`config.mk`:
```
export PLATFORM = asap7
export DESIGN_NAME = pipe_ctrl_flat
export DESIGN_NICKNAME = d
export VERILOG_FILES = /design/src/rtl/arm_pkg.sv /design/src/rtl/pipe_ctrl_if.sv /design/src/rtl/pipe_ctrl_mem_wait_fsm.sv /design/src/rtl/pipe_ctrl.sv /design/src/flat_wrapper.sv
export SDC_FILE = /design/constraint.sdc
export NUM_CORES = 1
export LEC_CHECK = 0
export ABC_AREA = 0
export BUFFER_PORTS_ARGS = -buffer_cell BUFx3_ASAP7_75t_R
export CORE_MARGIN = 2.5
export CORE_UTILIZATION = 40
export CORNER = BC
export CTS_BUF_LIST = BUFx16f_ASAP7_75t_R
export DETAILED_ROUTE_END_ITERATION = 6
export GPL_ROUTABILITY_DRIVEN = 0
export SYNTH_ARGS = -nofsm -noshare
export SYNTH_HDL_FRONTEND = slang
export SYNTH_SLANG_ARGS = --single-unit
```
`constraint.sdc`:
```
# times in ps, capacitances in fF
create_clock -name clk -period 610 [get_ports clk]
set_clock_uncertainty 5 [all_clocks]
set_input_delay 30.5 -clock clk [delete_from_list [all_inputs] [get_ports clk]]
set_output_delay 30.5 -clock clk [all_outputs]
set_load 0.5 [all_outputs]
```
`src/rtl/arm_pkg.sv`:
```
// Shared types and constants for the ARM core pipeline control slice.
// Latency: n/a (declarations only).
// Backpressure: n/a.
//
// Contents: mem_state_t (memory wait FSM states), REG_IDX_W (register index
// width), DEF_MEM_WAIT / DEF_CNT_W defaults, and regHit() comparator helper.
package arm_pkg;

    localparam int REG_IDX_W    = 4;
    localparam int DEF_MEM_WAIT = 4;
    localparam int DEF_CNT_W    = 16;

    typedef enum logic [1:0] {
        IDLE = 2'd0,
        BUSY = 2'd1,
        DONE = 2'd2
    } mem_state_t;

    // A source collides with a destination only if that destination
    // will actually be written back.
    function automatic logic regHit(
        input logic [REG_IDX_W-1:0] src,
        input logic [REG_IDX_W-1:0] dest,
        input logic                 wbEn
    );
        return wbEn && (src == dest);
    endfunction

endpackage

```
`src/rtl/pipe_ctrl_if.sv`:
```
// Bundle of pipeline-state inputs and stage-control outputs of pipe_ctrl.
// Latency: n/a (wiring only).
// Backpressure: n/a; freeze/id_en/pipe_en carry the stall to the stages.
//
// master: pipeline side (drives hazard/memory/branch status, consumes controls)
// slave : pipe_ctrl side (consumes status, drives controls and stall_count)
interface pipe_ctrl_if #(
    parameter int CNT_W = arm_pkg::DEF_CNT_W
);
    import arm_pkg::*;

    // ID-stage sources
    logic [REG_IDX_W-1:0] src1;
    logic [REG_IDX_W-1:0] src2;
    logic                 Two_src;
    // Downstream destinations
    logic [REG_IDX_W-1:0] EXE_Dest;
    logic [REG_IDX_W-1:0] MEM_Dest;
    logic                 EXE_WB_EN;
    logic                 MEM_WB_EN;
    logic                 EXE_MEM_R_EN;
    // Memory access and branch status
    logic                 MEM_R_EN;
    logic                 MEM_W_EN;
    logic                 Branch_taken;
    // Stage controls
    logic                 freeze;
    logic                 flush;
    logic                 hazard;
    logic                 id_clr;
    logic                 id_en;
    logic                 pipe_en;
    logic                 mem_ready;
    logic [CNT_W-1:0]     stall_count;

    modport master (
        output src1, src2, Two_src, EXE_Dest, MEM_Dest, EXE_WB_EN, MEM_WB_EN,
               EXE_MEM_R_EN, MEM_R_EN, MEM_W_EN, Branch_taken,
        input  freeze, flush, hazard, id_clr, id_en, pipe_en, mem_ready,
               stall_count
    );

    modport slave (
        input  src1, src2, Two_src, EXE_Dest, MEM_Dest, EXE_WB_EN, MEM_WB_EN,
               EXE_MEM_R_EN, MEM_R_EN, MEM_W_EN, Branch_taken,
        output freeze, flush, hazard, id_clr, id_en, pipe_en, mem_ready,
               stall_count
    );

endinterface

```
`src/rtl/pipe_ctrl_mem_wait_fsm.sv`:
```
// Memory wait sequencer: holds the pipeline for MEM_WAIT cycles per access.
// Latency: memStall same cycle as memAccess in IDLE; memReady MEM_WAIT cycles later.
// Backpressure: new access accepted only in IDLE; memAccess drop in BUSY is ignored.
//
// Ports: clk, rst (sync active-low), memAccess in, memStall out (comb),
// memReady out (registered one-cycle pulse in DONE).
module mem_wait_fsm
    import arm_pkg::*;
#(
    parameter int MEM_WAIT = DEF_MEM_WAIT   // legal range 1..15
) (
    input  logic clk,
    input  logic rst,
    input  logic memAccess,
    output logic memStall,
    output logic memReady
);

    localparam logic [3:0] WAIT_M1 = 4'(MEM_WAIT - 1);

    mem_state_t state;
    logic [3:0] cnt;

    // The IDLE acceptance cycle already stalls, so BUSY covers the
    // remaining MEM_WAIT-1 cycles.
    assign memStall = (state == BUSY) || ((state == IDLE) && memAccess);

    always_ff @(posedge clk) begin
        if (!rst) begin
            state    <= IDLE;
            cnt      <= '0;
            memReady <= 1'b0;
        end else begin
            case (state)
                IDLE: begin
                    memReady <= 1'b0;
                    if (memAccess) begin
                        cnt <= WAIT_M1;
                        if (MEM_WAIT == 1) begin
                            state    <= DONE;
                            memReady <= 1'b1;
                        end else begin
                            state <= BUSY;
                        end
                    end
                end
                BUSY: begin
                    cnt <= cnt - 4'd1;
                    if (cnt == 4'd1) begin
                        state    <= DONE;
                        memReady <= 1'b1;
                    end
                end
                DONE: begin
                    state    <= IDLE;
                    memReady <= 1'b0;
                end
                default: begin
                    state    <= IDLE;
                    memReady <= 1'b0;
                end
            endcase
        end
    end

endmodule

```
`src/rtl/pipe_ctrl.sv`:
```
// Pipeline controller: freeze/flush/bubble/enable generation for the 5-stage core.
// Latency: all controls combinational (zero cycles); stall_count updates on the edge.
// Backpressure: memory wait > taken branch > RAW hazard > run.
//
// Ports: clk, rst (sync active-low), bus (pipe_ctrl_if.slave: ID sources,
// EXE/MEM destinations, memory and branch status in; freeze, flush, hazard,
// id_clr, id_en, pipe_en, mem_ready, stall_count out).
// Build option: define FORWARDING_EN when a forwarding unit is present; only
// load-use hazards against the EXE stage then stall.
module pipe_ctrl
    import arm_pkg::*;
#(
    parameter int MEM_WAIT = DEF_MEM_WAIT,
    parameter int CNT_W    = DEF_CNT_W
) (
    input  logic        clk,
    input  logic        rst,
    pipe_ctrl_if.slave  bus
);

    logic memStall;
    logic memReady;
    logic hazardRaw;
    logic exeHit;
    logic freezeC;
    logic flushC;
    logic idClrC;
    logic idEnC;
    logic pipeEnC;
    logic [CNT_W-1:0] stallCount;

    mem_wait_fsm #(
        .MEM_WAIT (MEM_WAIT)
    ) u_mem_wait (
        .clk       (clk),
        .rst       (rst),
        .memAccess (bus.MEM_R_EN | bus.MEM_W_EN),
        .memStall  (memStall),
        .memReady  (memReady)
    );

    // src2 only counts when the ID instruction actually reads it.
    assign exeHit = regHit(bus.src1, bus.EXE_Dest, bus.EXE_WB_EN)
                 || (bus.Two_src && regHit(bus.src2, bus.EXE_Dest, bus.EXE_WB_EN));

`ifdef FORWARDING_EN
    // Forwarding covers everything except a load result not yet read from memory.
    logic unusedMemFwd;
    assign unusedMemFwd = ^{bus.MEM_Dest, bus.MEM_WB_EN};
    assign hazardRaw    = exeHit && bus.EXE_MEM_R_EN;
`else
    logic memHit;
    assign memHit = regHit(bus.src1, bus.MEM_Dest, bus.MEM_WB_EN)
                 || (bus.Two_src && regHit(bus.src2, bus.MEM_Dest, bus.MEM_WB_EN));
    assign hazardRaw = exeHit || memHit;
`endif

    always_comb begin
        freezeC = 1'b0;
        flushC  = 1'b0;
        idClrC  = 1'b0;
        idEnC   = 1'b1;
        pipeEnC = 1'b1;
        if (memStall) begin
            // Whole pipe holds; a taken branch sitting in EXE stays there and
            // flushes once the access finishes.
            freezeC = 1'b1;
            idEnC   = 1'b0;
            pipeEnC = 1'b0;
        end else if (bus.Branch_taken) begin
            // No freeze: the PC must load the branch target this cycle.
            flushC = 1'b1;
            idClrC = 1'b1;
        end else if (hazardRaw) begin
            freezeC = 1'b1;
            idClrC  = 1'b1;
        end
    end

    always_ff @(posedge clk) begin
        if (!rst) begin
            stallCount <= '0;
        end else if (freezeC && (stallCount != {CNT_W{1'b1}})) begin
            stallCount <= stallCount + CNT_W'(1);
        end
    end

    assign bus.freeze      = freezeC;
    assign bus.flush       = flushC;
    assign bus.hazard      = hazardRaw;
    assign bus.id_clr      = idClrC;
    assign bus.id_en       = idEnC;
    assign bus.pipe_en     = pipeEnC;
    assign bus.mem_ready   = memReady;
    assign bus.stall_count = stallCount;

endmodule

```
`src/flat_wrapper.sv`:
```
// flat-port wrapper written by rule: the top's interface ports become plain ports
module pipe_ctrl_flat import arm_pkg::*;
#(
    parameter int MEM_WAIT = DEF_MEM_WAIT,
    parameter int CNT_W    = DEF_CNT_W
)
  (clk, rst, bus_src1, bus_src2, bus_Two_src, bus_EXE_Dest, bus_MEM_Dest, bus_EXE_WB_EN, bus_MEM_WB_EN, bus_EXE_MEM_R_EN, bus_MEM_R_EN, bus_MEM_W_EN, bus_Branch_taken, bus_freeze, bus_flush, bus_hazard, bus_id_clr, bus_id_en, bus_pipe_en, bus_mem_ready, bus_stall_count);
  pipe_ctrl_if #(.CNT_W(CNT_W)) bus_i ();
  input  logic clk;
  input  logic rst;
  input wire logic [$bits(bus_i.src1)-1:0] bus_src1;
  input wire logic [$bits(bus_i.src2)-1:0] bus_src2;
  input wire logic [$bits(bus_i.Two_src)-1:0] bus_Two_src;
  input wire logic [$bits(bus_i.EXE_Dest)-1:0] bus_EXE_Dest;
  input wire logic [$bits(bus_i.MEM_Dest)-1:0] bus_MEM_Dest;
  input wire logic [$bits(bus_i.EXE_WB_EN)-1:0] bus_EXE_WB_EN;
  input wire logic [$bits(bus_i.MEM_WB_EN)-1:0] bus_MEM_WB_EN;
  input wire logic [$bits(bus_i.EXE_MEM_R_EN)-1:0] bus_EXE_MEM_R_EN;
  input wire logic [$bits(bus_i.MEM_R_EN)-1:0] bus_MEM_R_EN;
  input wire logic [$bits(bus_i.MEM_W_EN)-1:0] bus_MEM_W_EN;
  input wire logic [$bits(bus_i.Branch_taken)-1:0] bus_Branch_taken;
  output wire logic [$bits(bus_i.freeze)-1:0] bus_freeze;
  output wire logic [$bits(bus_i.flush)-1:0] bus_flush;
  output wire logic [$bits(bus_i.hazard)-1:0] bus_hazard;
  output wire logic [$bits(bus_i.id_clr)-1:0] bus_id_clr;
  output wire logic [$bits(bus_i.id_en)-1:0] bus_id_en;
  output wire logic [$bits(bus_i.pipe_en)-1:0] bus_pipe_en;
  output wire logic [$bits(bus_i.mem_ready)-1:0] bus_mem_ready;
  output wire logic [$bits(bus_i.stall_count)-1:0] bus_stall_count;
  assign bus_i.src1 = bus_src1;
  assign bus_i.src2 = bus_src2;
  assign bus_i.Two_src = bus_Two_src;
  assign bus_i.EXE_Dest = bus_EXE_Dest;
  assign bus_i.MEM_Dest = bus_MEM_Dest;
  assign bus_i.EXE_WB_EN = bus_EXE_WB_EN;
  assign bus_i.MEM_WB_EN = bus_MEM_WB_EN;
  assign bus_i.EXE_MEM_R_EN = bus_EXE_MEM_R_EN;
  assign bus_i.MEM_R_EN = bus_MEM_R_EN;
  assign bus_i.MEM_W_EN = bus_MEM_W_EN;
  assign bus_i.Branch_taken = bus_Branch_taken;
  assign bus_freeze = bus_i.freeze;
  assign bus_flush = bus_i.flush;
  assign bus_hazard = bus_i.hazard;
  assign bus_id_clr = bus_i.id_clr;
  assign bus_id_en = bus_i.id_en;
  assign bus_pipe_en = bus_i.pipe_en;
  assign bus_mem_ready = bus_i.mem_ready;
  assign bus_stall_count = bus_i.stall_count;
  pipe_ctrl #(.MEM_WAIT(MEM_WAIT), .CNT_W(CNT_W)) u_core (.clk(clk), .rst(rst), .bus(bus_i));
endmodule
```
# Word level (Yosys, flattened, before mapping)
# Index checks and enable logic that the tools add are counted.
# op_classes
n_addsub,2
div,0
n_reduce_logical,17
n_bitwise,1
n_eq_ne,9
mul,0
n_lt_le_gt_ge,0
n_shift,0
muxes,13
# ops
cell,n
$add A16 B1 Y16 const B,1
$eq A4 B4 Y1,4
$ne A16 B16 Y1 const B,1
$logic_and A1 B1 Y1,8
$mux W1,8
$pmux W4 S2,1
$reduce_and A2 Y1,3
$eq A4 B1 Y1 const B,1
$logic_or A1 B1 Y1,4
$mux W2,2
$mux W4,1
$pmux W2 S2,1
$sub A4 B1 Y4 const B,1
$eq A2 B1 Y1 const B,1
$logic_not A2 Y1,1
$ne A2 B1 Y1 const B,1
$ne A2 B2 Y1 const B,1
$reduce_bool A2 Y1,1
$or A1 B1 Y1,1
# word_totals
reg_bits,23
mem_bits_rw,0
wordCells,46
latchBits,0
mem_count,0
rom_bits,0
inputBits,25

# Depth between registers and ports, before layout
# Gate-level depths: netlist of run 1.
# depth
ltp_word,9
ltp_mapped,11
ltp_nobuf,10

# By module
# Synthesis of run 1 repeated with hierarchy kept, for this count alone.
# unflattened
cells_unflattened,180
hier_area_um2,22.001
# modules_own_cells
module,area_per_inst_um2,cells_each,seq_area_each_um2,instances
pipe_ctrl,17.204,143,4.666,1
mem_wait_fsm,4.797,37,2.041,1

# Worst setup path before layout of run 1
# Ideal clock, no wire load.
# synth_path
path_kind,reg-to-reg
from,reg u_core.stallCount[4] (netlist: u_core.bus.stall_count[4])
to,reg u_core.stallCount[13] (netlist: u_core.bus.stall_count[13])
path_slack_ps,379.2
t_required_ps,591.1
stages_incl_launch_ff,7
arrival_ps,211.8
cell_sequence,DFFHQNx1 > OR5x2 > OR3x2 > OR3x2 > OR3x4 > OR3x1 > AOI21x1
# synth_between
elab_chain_cells,2
elab_cells_between_ends,3
# synth_lines
item,line_no,source
"start, declared",pipe_ctrl.sv:30,logic [CNT_W-1:0] stallCount;
"start signal, assigned",pipe_ctrl.sv:84,stallCount <= stallCount + CNT_W'(1);
branches (longest 2 deep; another with $add A16 B1 Y16),n/a,
# Parallel ways; which one is timed is not known.
# A chain may end at the register's enable or synchronous reset.

# Final worst setup path of run 1
# layout_path
from,reg u_core.u_mem_wait.state[0]
to,out bus_freeze
# layout_between
elab_chain_cells,4
elab_cells_between_ends,5
# layout_lines
item,line_no,source
"start, declared",pipe_ctrl_mem_wait_fsm.sv:21,mem_state_t state;
"start signal, assigned",pipe_ctrl_mem_wait_fsm.sv:30,state <= IDLE;
"start signal, assigned",pipe_ctrl_mem_wait_fsm.sv:40,state <= DONE;
"start signal, assigned",pipe_ctrl_mem_wait_fsm.sv:43,state <= BUSY;
$logic_not A2 Y1,pipe_ctrl_mem_wait_fsm.sv:26,assign memStall = (state == BUSY) || ((state == IDLE) && memAccess);
$logic_and A1 B1 Y1,pipe_ctrl_mem_wait_fsm.sv:26,
$logic_or A1 B1 Y1 *,pipe_ctrl_mem_wait_fsm.sv:26,
$mux W1 *,pipe_ctrl.sv:64,if (memStall) begin
"end, declared",flat_wrapper.sv:22,output wire logic [$bits(bus_i.freeze)-1:0] bus_freeze;
# Every way passes the cells marked *; elsewhere a longest branch is shown, timed or not.

==> metrics.txt, run 1 <==
Max-cap violations=0; Die ar.=153.0 µm²; Final Setup Violations=0; R2R cell count=10; crit end category=primary output; Synth area leaders=DFFHQNx1, XNOR2x2, INVx1; 1st-iter DRT viols=46; DIE HEIGHT=12.37 µm; IO buf count=46; Primary FF master, synth=DFFHQNx1; r2r startpoint=u_core.u_mem_wait.state[0]$_SDFFE_PN0P_; measured slew at the worst slew-check pin=63.75 ps; Filler cells=291; Post-Route WL=503 µm; Nets=around 250; share of layout cells above drive strength 1=42.79%; Crit path top cell by count=INVx2; CTS sink cnt=23; row count=26; H-tree lvl count=1; Synth Instances=roughly 180; Via-to-Cell Ratio=6.204; final hold violations=0; post-CTS setup buffer count=0; synthesized flop and latch total=23; vias in the first global route=1660; Crit Path Max Fanout=19; first-pass GRT wire length=~800 µm; Crit path largest cell delay=46 ps; RSZ-0062 raised after global routing=false; WL/cell=about 1.8 µm; worst reg-to-reg setup slack=349 ps; critical path class=reg2out; syn_area_per_cell=0.1227 µm²; Setup crit start kind=register; clock transition at the registers of the reported paths=around 9.1 ps; Fin Setup TNS=0 ps; area grow syn2layout=27.65%; post-cts sizing count=0; crit path cell chain=INVx2 > OR3x1 > AND2x2 > INVx3 > NAND2x1 > INVx2 > AO31x2 > INVx2 > BUFx3; worst endpoint data arrival time=257 ps; Antenna Cells=0; TritonCTS clock tree=built; r2r endpoint=u_core.bus.stall_count[8]$_SDFFE_PN0P_; relative slew slack=80.08%; min Tclk post-route=292.6 ps; status=finished, final reports clean; Core Region=51.18 µm²; syn nets=202; pwr/cell area=6088 nW/µm²; Seq/Total Area, Yosys=30.87%; Max clock buf depth=2; Slew Viols, Final=0; worst hold-check path type=in2reg; IR drop worst, VDD=2.522 mV; Yosys warning count=1; Global Route Usage Sum=under 10%; Hold EP=u_core.bus.stall_count[4]$_SDFFE_PN0P_; io pins=48; Synth cell types=34; post-route clock period utilization=47.97%; # hold bufs at CTS=0; CP delay by family, top=buffers and inverters; Cells on Worst Hold Path=2; root buf cell=BUFx16f; vias=1700; post-detail-place hpwl=about 420 µm; Routed Antenna Nets=0; largest net degree at the start of global routing=22; grt ovf=0; Initial Util=42.45%; critical path's slowest cell=DFFHQNx1; utilization after layout=54.19%; Max Freq=3418 MHz; residual DRC count=0; async set or reset register ratio after synthesis=0%; Crit path required time=575 ps; Static Leakage=about 19 nW; CTS Buf Count=3; CP Buf/Inv Count=5; DRT Pass-1 Iters=2; Clock Latency Late Sink=a little under 30 ps; area leader, netlist=DFFHQNx1; Die W=roughly 12 µm; Yosys top cell area share=between 30% and 40%; HP Start=rst; CP Launch Point=u_core.u_mem_wait.state[0]$_SDFFE_PN0P_; Netlist Area Pre-Place=between 20 and 25 µm²
[worst max-delay path by stage]
stage | slack (ps) | end | cells after the start
CTS | 318 | bus_freeze | 9
finish | 317 | bus_freeze | 9
floorplan | 379 | u_core.bus.stall_count[13]$_SDFFE_PN0P_ | 6
detailed placement | 346 | u_core.bus.stall_count[8]$_SDFFE_PN0P_ | 10
global route | 308 | bus_freeze | 9
global placement | 351 | u_core.bus.stall_count[8]$_SDFFE_PN0P_ | 10
[metrics by stage]
stage                     cell area [µm²]  instances  setup WS, ps  hold WS (ps)  power [mW]
after floorplan                     21.72        177         379.2         37.49     0.09317
after global placement              26.71        270         350.5         43.88      0.1023
after detailed placement            26.71        270         346.4         44.85      0.1028
after CTS                           27.73        274         318.4         20.97      0.1696
after global routing                27.73        274         308.0         21.24      0.1732
final                               27.73        274         317.4         21.32      0.1688
[layout make-up]
type | instances | area, µm² | share of cell area [%]
clock inverter | 1 | 0.05832 | 0.2103
timing repair buffer | 46 | 4.024 | 14.51
multi-input combinational | 120 | 13.12 | 47.32
sequential | 23 | 6.707 | 24.19
clock buffer | 3 | 0.9623 | 3.470
tap | 52 | 1.516 | 5.468
inverter | 29 | 1.341 | 4.837
[flip-flops by register name, summed over array words and instances, names as in the netlist]
signal,cells
u_core.bus.stall_count,16
u_core.u_mem_wait.cnt,4
u_core.u_mem_wait.state,2
u_core.u_mem_wait.memReady,1
[worst register-to-register path, stage by stage, from the launching register on]
cell      delay (ps)
DFFHQNx1          45
INVx2             14
OR3x1             15
AND2x2            21
INVx3             12
NAND2x1           11
INVx2              9
AO31x2            29
INVx2             34
AND5x1            41
OA21x2            16
[cells in the final DEF (no fill, tap or decap)]
cell type	instances
AND3x1	12
OR5x1	2
XOR2x2	1
AND4x1	6
OA22x2	1
AOI21x1	8
INVx1	25
NOR3x1	3
OA221x2	1
DFFHQNx1	23
OA21x2	8
XNOR2x2	9
INVx3	1
OR4x1	3
OAI21x1	3
AO31x2	1
BUFx3	46
OR3x4	1
OR3x2	2
AOI22x1	1
OR3x1	8
AOI221x1	1
AND2x2	5
OR2x2	1
BUFx16f	3
AND5x1	4
INVx2	4
NOR2x1	5
OA211x2	8
OR2x4	1
OR5x2	1
AO21x1	12
NAND2x1	11
OR4x2	1
[report_power, final]
group          switching (mW)  total, mW  internal (mW)
sequential            0.00266     0.0641         0.0614
combinational          0.0174     0.0371         0.0196
clock                  0.0222     0.0677         0.0455
[metal layers]
| metal | vias up | routed length (µm) | track usage [%] |
|---|---|---|---|
| M5 | 0 | 38 | 2.059 |
| M7 | - | 0 | 0 |
| M6 | 0 | 0 | 0 |
| M2 | 869 | 185 | 7.620 |
| M4 | 30 | 56 | 2.357 |
| M1 | 712 | - | - |
| M3 | 89 | 222 | 7.470 |
[cells in the mapped netlist (2+ instances only)]
library cell  number
INVx1             25
DFFHQNx1          23
AND3x1            12
AO21x1            12
NAND2x1           11
XNOR2x2            9
AOI21x1            8
OA211x2            8
OA21x2             8
OR3x1              8
AND4x1             6
AND2x2             5
NOR2x1             5
AND5x1             4
BUFx2              4
INVx2              3
NOR3x1             3
OAI21x1            3
OR4x1              3
OR3x2              2
OR5x1              2
[cells by family after synthesis]
logic type	after synthesis	share of synthesized area (%)
AO/OA/AOI/OAI	44	23.22
flip-flops	23	30.87
AND/OR/NAND/NOR	66	29.80
buffers and inverters	34	8.725
XOR/XNOR	10	7.383
Note: power is estimated with default switching activity, not from simulation.
==> inputs of run 2 (changes only) <==
Clock period 610 ps to 290 ps, I/O delays scaled along.
==> run 2 against run 1 <==
Compared with the run above: critical path depth stayed put; wire length decreased by 0.40%; clock power up 110%; first-iteration DRC count grew 4.3%; highest routed layer unchanged.
==> metrics.txt, run 2 (synthesized netlist as in run 1, its figures left out) <==
area grow syn2layout=28.05%; crit path cell chain=INVx2 > OR3x1 > AND2x2 > INVx3 > NAND2x1 > INVx2 > AO31x2 > INVx2 > BUFx3; critical path's slowest cell=DFFHQNx1; status=finished, final reports clean; Fin Setup TNS=0 ps (unchanged); Final Setup Violations=0 (unchanged); Via-to-Cell Ratio=6.313 (+1.7%); most frequent cells in the layout=BUFx3, INVx1, DFFHQNx1; residual DRC count=0 (unchanged); critical path class=reg2out; Sw Share=24.86% (-0.20 points); Die W=12.37 µm (unchanged); Clock Latency Late Sink=29 ps (about the same); switching pwr=0.08836 mW (+110%); post-detail-place hpwl=421.2 µm (+0.84%); row count=26 (unchanged); grt ovf=0 (unchanged); WL/cell=1.822 µm (-0.76%); Die ar.=153.0 µm² (unchanged); pwr/cell area=12780 nW/µm² (+110%); commonest non-fill, non-tap cell in the layout=BUFx3; vias in the first global route=1646 (-0.84%); worst endpoint data arrival time=233 ps (-24 ps); logic gate share of total power=22.2% (+0.2 points); min Tclk post-route=between 200 and 300 ps; measured slew at the worst slew-check pin=58.68 ps (-5.063 ps); Post-Route WL=501 µm (-0.40%); Core Region=51.18 µm² (unchanged); Antenna Cells=0 (unchanged); Clock Power Share=39.8% (-0.3 points); Crit path required time=271 ps (-304 ps); Global Route Usage Sum=3.962% (-0.0094 points); io pins=48 (unchanged); Crit Path Max Fanout=19 (unchanged); H-tree lvl count=1 (unchanged); largest net degree at the start of global routing=22 (unchanged); CP delay by family, top=buffers and inverters; post-route clock period utilization=87.22%; CTS Buf Count=3 (unchanged); clock transition at the registers of the reported paths=9 ps (about the same); first-pass GRT wire length=785 µm (-0.63%); final hold violations=0 (unchanged); Setup crit start kind=register; Crit path top cell by count=INVx2; Slew Viols, Final=0 (unchanged); Seq pwr share=38.0% (about the same); CTS sink cnt=23 (unchanged); TritonCTS clock tree=built; relative slew slack=81.66% (+1.6 points); wl on M2=179 µm (-3.2%); RSZ-0062 raised after global routing=false; max reg flops=16 (unchanged); vias=1736 (+2.1%); DIE HEIGHT=12.37 µm (unchanged); post-cts sizing count=0 (unchanged); Routed Antenna Nets=0 (unchanged); Crit path largest cell delay=47 ps (about the same); Filler cells=297 (+2.1%); share of layout cells above drive strength 1=43.05% (+0.26 points); CP Buf/Inv Count=5 (unchanged); # hold bufs at CTS=0 (unchanged); DRT Pass-1 Iters=3 (+1); Max Freq=3954 MHz; 1st-iter DRT viols=48 (+4.3%); Static Leakage=18.85 nW (+0.36%); IO buf count=46 (unchanged); post-placement worst setup slack=46.34 ps (-300.1 ps); post-CTS setup buffer count=0 (unchanged); Max clock buf depth=2 (unchanged); setup slack after layout=37.06 ps (-280.3 ps); M3 wire len=223 µm (+0.45%); root buf cell=BUFx16f; worst hold-check path type=in2reg; crit end category=primary output; utilization after layout=54.36% (+0.17 points); Pint=0.2671 mW (+110%); IR drop worst, VDD=5.399 mV (+110%); Max-cap violations=0 (unchanged); Initial Util=42.45% (unchanged); M4 wire len=53 µm (-5.4%); Nets=249 (+0.40%)
==> run 2: path summary, 6_finish.rpt <==
kind                                                              start  cells past startpoint                                       to  slack [ps]
worst max-delay path            u_core.u_mem_wait.state[0]$_SDFFE_PN0P_                      9                               bus_freeze          37
worst min-delay path                                                rst                      2   u_core.bus.stall_count[4]$_SDFFE_PN0P_           5
worst max register to register   u_core.bus.stall_count[4]$_SDFFE_PN0P_                      6  u_core.bus.stall_count[13]$_SDFFE_PN0P_          49
worst min register to register  u_core.bus.stall_count[15]$_SDFFE_PN0P_                      2  u_core.bus.stall_count[15]$_SDFFE_PN0P_          45
==> run 2: final cells by class <==
cell class              count  area (µm²)  share of cell area [%]
multi-input cells         120       13.12                   47.17
flip-flops and latches     23       6.707                   24.11
repair buffers             47       4.112                   14.78
well taps                  52       1.516                   5.451
inverters                  29       1.341                   4.822
clock buffers               3      0.9623                   3.459
clock inverters             1     0.05832                  0.2096
==> run 2: metal layers <==
metal	track usage [%]	vias up	part of all wire, %
M7	0	-	0
M6	0	0	0
M1	-	714	-
M5	2.246	0	8.6
M3	7.410	84	45
M2	7.342	906	36
M4	2.514	32	11
==> run 2: power by group through the flow <==
| stage | Clock, mW | Combinational [mW] | Sequential [mW] |
|---|---|---|---|
| final | 0.142 | 0.0789 | 0.135 |
| after global routing | 0.147 | 0.0826 | 0.135 |
| after CTS | 0.143 | 0.0795 | 0.135 |
| after detailed placement | 0 | 0.0794 | 0.138 |
| after global placement | 0 | 0.0786 | 0.138 |
| after floorplan | 0 | 0.0589 | 0.137 |
==> run 2: per-stage QoR <==
| stage | area (µm²) | total power [mW] | cells | hold WS [ps] |
|---|---|---|---|---|
| 2_1_floorplan | 21.72 | 0.1960 | 177 | 21.49 |
| 3_3_place_gp | 26.80 | 0.2164 | 271 | 35.74 |
| 3_5_place_dp | 26.80 | 0.2171 | 271 | 36.32 |
| 4_1_cts | 27.82 | 0.3569 | 275 | 4.710 |
| 5_1_grt | 27.82 | 0.3649 | 275 | 4.825 |
| 6_report | 27.82 | 0.3554 | 275 | 4.615 |
==> inputs of run 3 (changes only) <==
Settings changed: HOLD_SLACK_MARGIN set to 5.0, MAX_ROUTING_LAYER set to M5.
==> run 3 against run 2 <==
Compared with the run above: register-to-register slack about the same; clock power about the same; design area is 0.21% higher; die area is the same; hold slack improved by 13 ps; first-iteration DRC count shrank 40%; critical path depth is the same; flip-flop and latch count stayed put; non-clock buffer count is 1 higher.
==> metrics.txt, run 3 (synthesized netlist as in run 1, its figures left out) <==
Initial Util=42.45% (unchanged); WL/cell=1.830 µm (+0.43%); Crit path top cell by count=INVx2; Die ar.=153.0 µm² (unchanged); relative slew slack=81.06% (-0.61 points); post-route insts no fill=276 (+0.36%); Global Route Usage Sum=5.227% (+1.3 points); min Tclk post-route=252.0 ps (-0.9804 ps); vias=1717 (-1.1%); utilization after layout=54.47% (+0.11 points); Crit Path Max Fanout=19 (unchanged); share of layout cells above drive strength 1=42.86% (-0.19 points); Seq pwr share=38.1% (about the same); DIE HEIGHT=12.37 µm (unchanged); post-route clock period utilization=86.88% (-0.34 points); Final Setup Violations=0 (unchanged); H-tree lvl count=1 (unchanged); area grow syn2layout=28.32%; Clock Latency Late Sink=29 ps (about the same); max reg flops=16 (unchanged); IR drop worst, VDD=5.118 mV (-5.2%); Fin Setup TNS=0 ps (unchanged); # hold bufs at CTS=0 (unchanged); TritonCTS clock tree=built; Die W=12.37 µm (unchanged); Crit path largest cell delay=47 ps (about the same); commonest non-fill, non-tap cell in the layout=BUFx3; first-pass GRT wire length=794 µm (+1.1%); Static Leakage=18.88 nW (+0.14%); post-CTS setup buffer count=0 (unchanged); worst hold-check path type=in2reg; CTS Buf Count=3 (unchanged); Filler cells=305 (+2.7%); logic gate share of total power=22.3% (about the same); measured slew at the worst slew-check pin=60.62 ps (+1.938 ps); Clock Power Share=39.6% (-0.2 points); Core Region=51.18 µm² (unchanged); M3 wire len=229 µm (+2.7%); cell count after placement=271 (unchanged); post-detail-place hpwl=423.7 µm (+0.59%); wl on M2=173 µm (-3.4%); most frequent cells in the layout=BUFx3, INVx1, DFFHQNx1; Nets=250 (+0.40%); 1st-iter DRT viols=29 (-40%); status=finished, final reports clean; Antenna Cells=0 (unchanged); critical path's slowest cell=DFFHQNx1; DRT Pass-1 Iters=4 (+1); post-placement worst setup slack=46.12 ps (-0.2212 ps); IO buf count=46 (unchanged); switching pwr=0.08735 mW (-1.2%); Max-cap violations=0 (unchanged); clock transition at the registers of the reported paths=9 ps (about the same); Max clock buf depth=2 (unchanged); Setup crit start kind=register; Via-to-Cell Ratio=6.221 (-1.5%); Hold Worst Slack=17.98 ps (+13.37 ps); setup slack after layout=38.04 ps (+0.9804 ps); io pins=48 (unchanged); row count=26 (unchanged); root buf cell=BUFx16f; CP delay by family, top=buffers and inverters; crit path cell chain=INVx2 > OR3x1 > AND2x2 > INVx3 > NAND2x1 > INVx2 > AO31x2 > INVx2 > BUFx3; crit end category=primary output; post-placement cell area=26.80 µm² (unchanged); Pint=0.2669 mW (about the same); post-cts sizing count=0 (unchanged); Routed Antenna Nets=0 (unchanged); critical path class=reg2out; total power draw=0.3543 mW (-0.33%); M4 wire len=62 µm (+17%); Slew Viols, Final=0 (unchanged); Sw Share=24.66% (-0.20 points); grt ovf=0 (unchanged); design area=27.88 µm² (+0.21%); largest net degree at the start of global routing=22 (unchanged); Crit path required time=271 ps (about the same); Post-Route WL=505 µm (+0.80%); worst endpoint data arrival time=232 ps (about the same); pwr/cell area=12710 nW/µm² (-0.54%); RSZ-0062 raised after global routing=false; CP Buf/Inv Count=5 (unchanged); Max Freq=3969 MHz (+0.39%); final hold violations=0 (unchanged); vias in the first global route=1675 (+1.8%); residual DRC count=0 (unchanged); CTS sink cnt=23 (unchanged)
-- run 3: final timing paths --
path / from / end / slack [ps] / depth (start not counted)
hold reg to reg: u_core.bus.stall_count[15]$_SDFFE_PN0P_ / u_core.bus.stall_count[15]$_SDFFE_PN0P_ / 45 / 2
setup / recovery: u_core.u_mem_wait.state[0]$_SDFFE_PN0P_ / bus_freeze / 38 / 9
setup reg to reg: u_core.u_mem_wait.state[0]$_SDFFE_PN0P_ / u_core.bus.stall_count[8]$_SDFFE_PN0P_ / 49 / 10
hold / removal: rst / u_core.bus.stall_count[2]$_SDFFE_PN0P_ / 18 / 3
-- run 3: power groups by stage --
stage | clock [mW] | combinational (mW) | sequential (mW)
floorplan | 0 | 0.0589 | 0.137
global placement | 0 | 0.0786 | 0.138
detailed placement | 0 | 0.0794 | 0.138
CTS | 0.141 | 0.0796 | 0.135
global route | 0.146 | 0.0831 | 0.135
finish | 0.140 | 0.0791 | 0.135
-- run 3: area by class of cell --
type	count	area [µm²]	share of cell area, %
Clock inverter	1	0.04374	0.1569
Sequential cell	23	6.707	24.06
Clock buffer	3	0.9623	3.452
Tap cell	52	1.516	5.439
Inverter	29	1.341	4.812
Multi-Input combinational cell	120	13.12	47.07
Timing Repair Buffer	48	4.184	15.01
-- run 3: worst register-to-register path, stage by stage (launching register included) --
cell	delay, ps
DFFHQNx1	46
INVx2	14
OR3x1	15
AND2x2	21
INVx3	12
NAND2x1	12
INVx2	9
AO31x2	18
INVx2	25
AND5x1	41
OA21x2	16
-- run 3: layer usage --
layer | vias up | global-route usage (%) | part of all wire, %
M5 | 0 | 1.925 | 7.9
M3 | 87 | 7.809 | 45
M7 | - | - | 0
M6 | 0 | - | 0
M4 | 28 | 2.698 | 12
M2 | 886 | 7.296 | 34
M1 | 716 | - | -
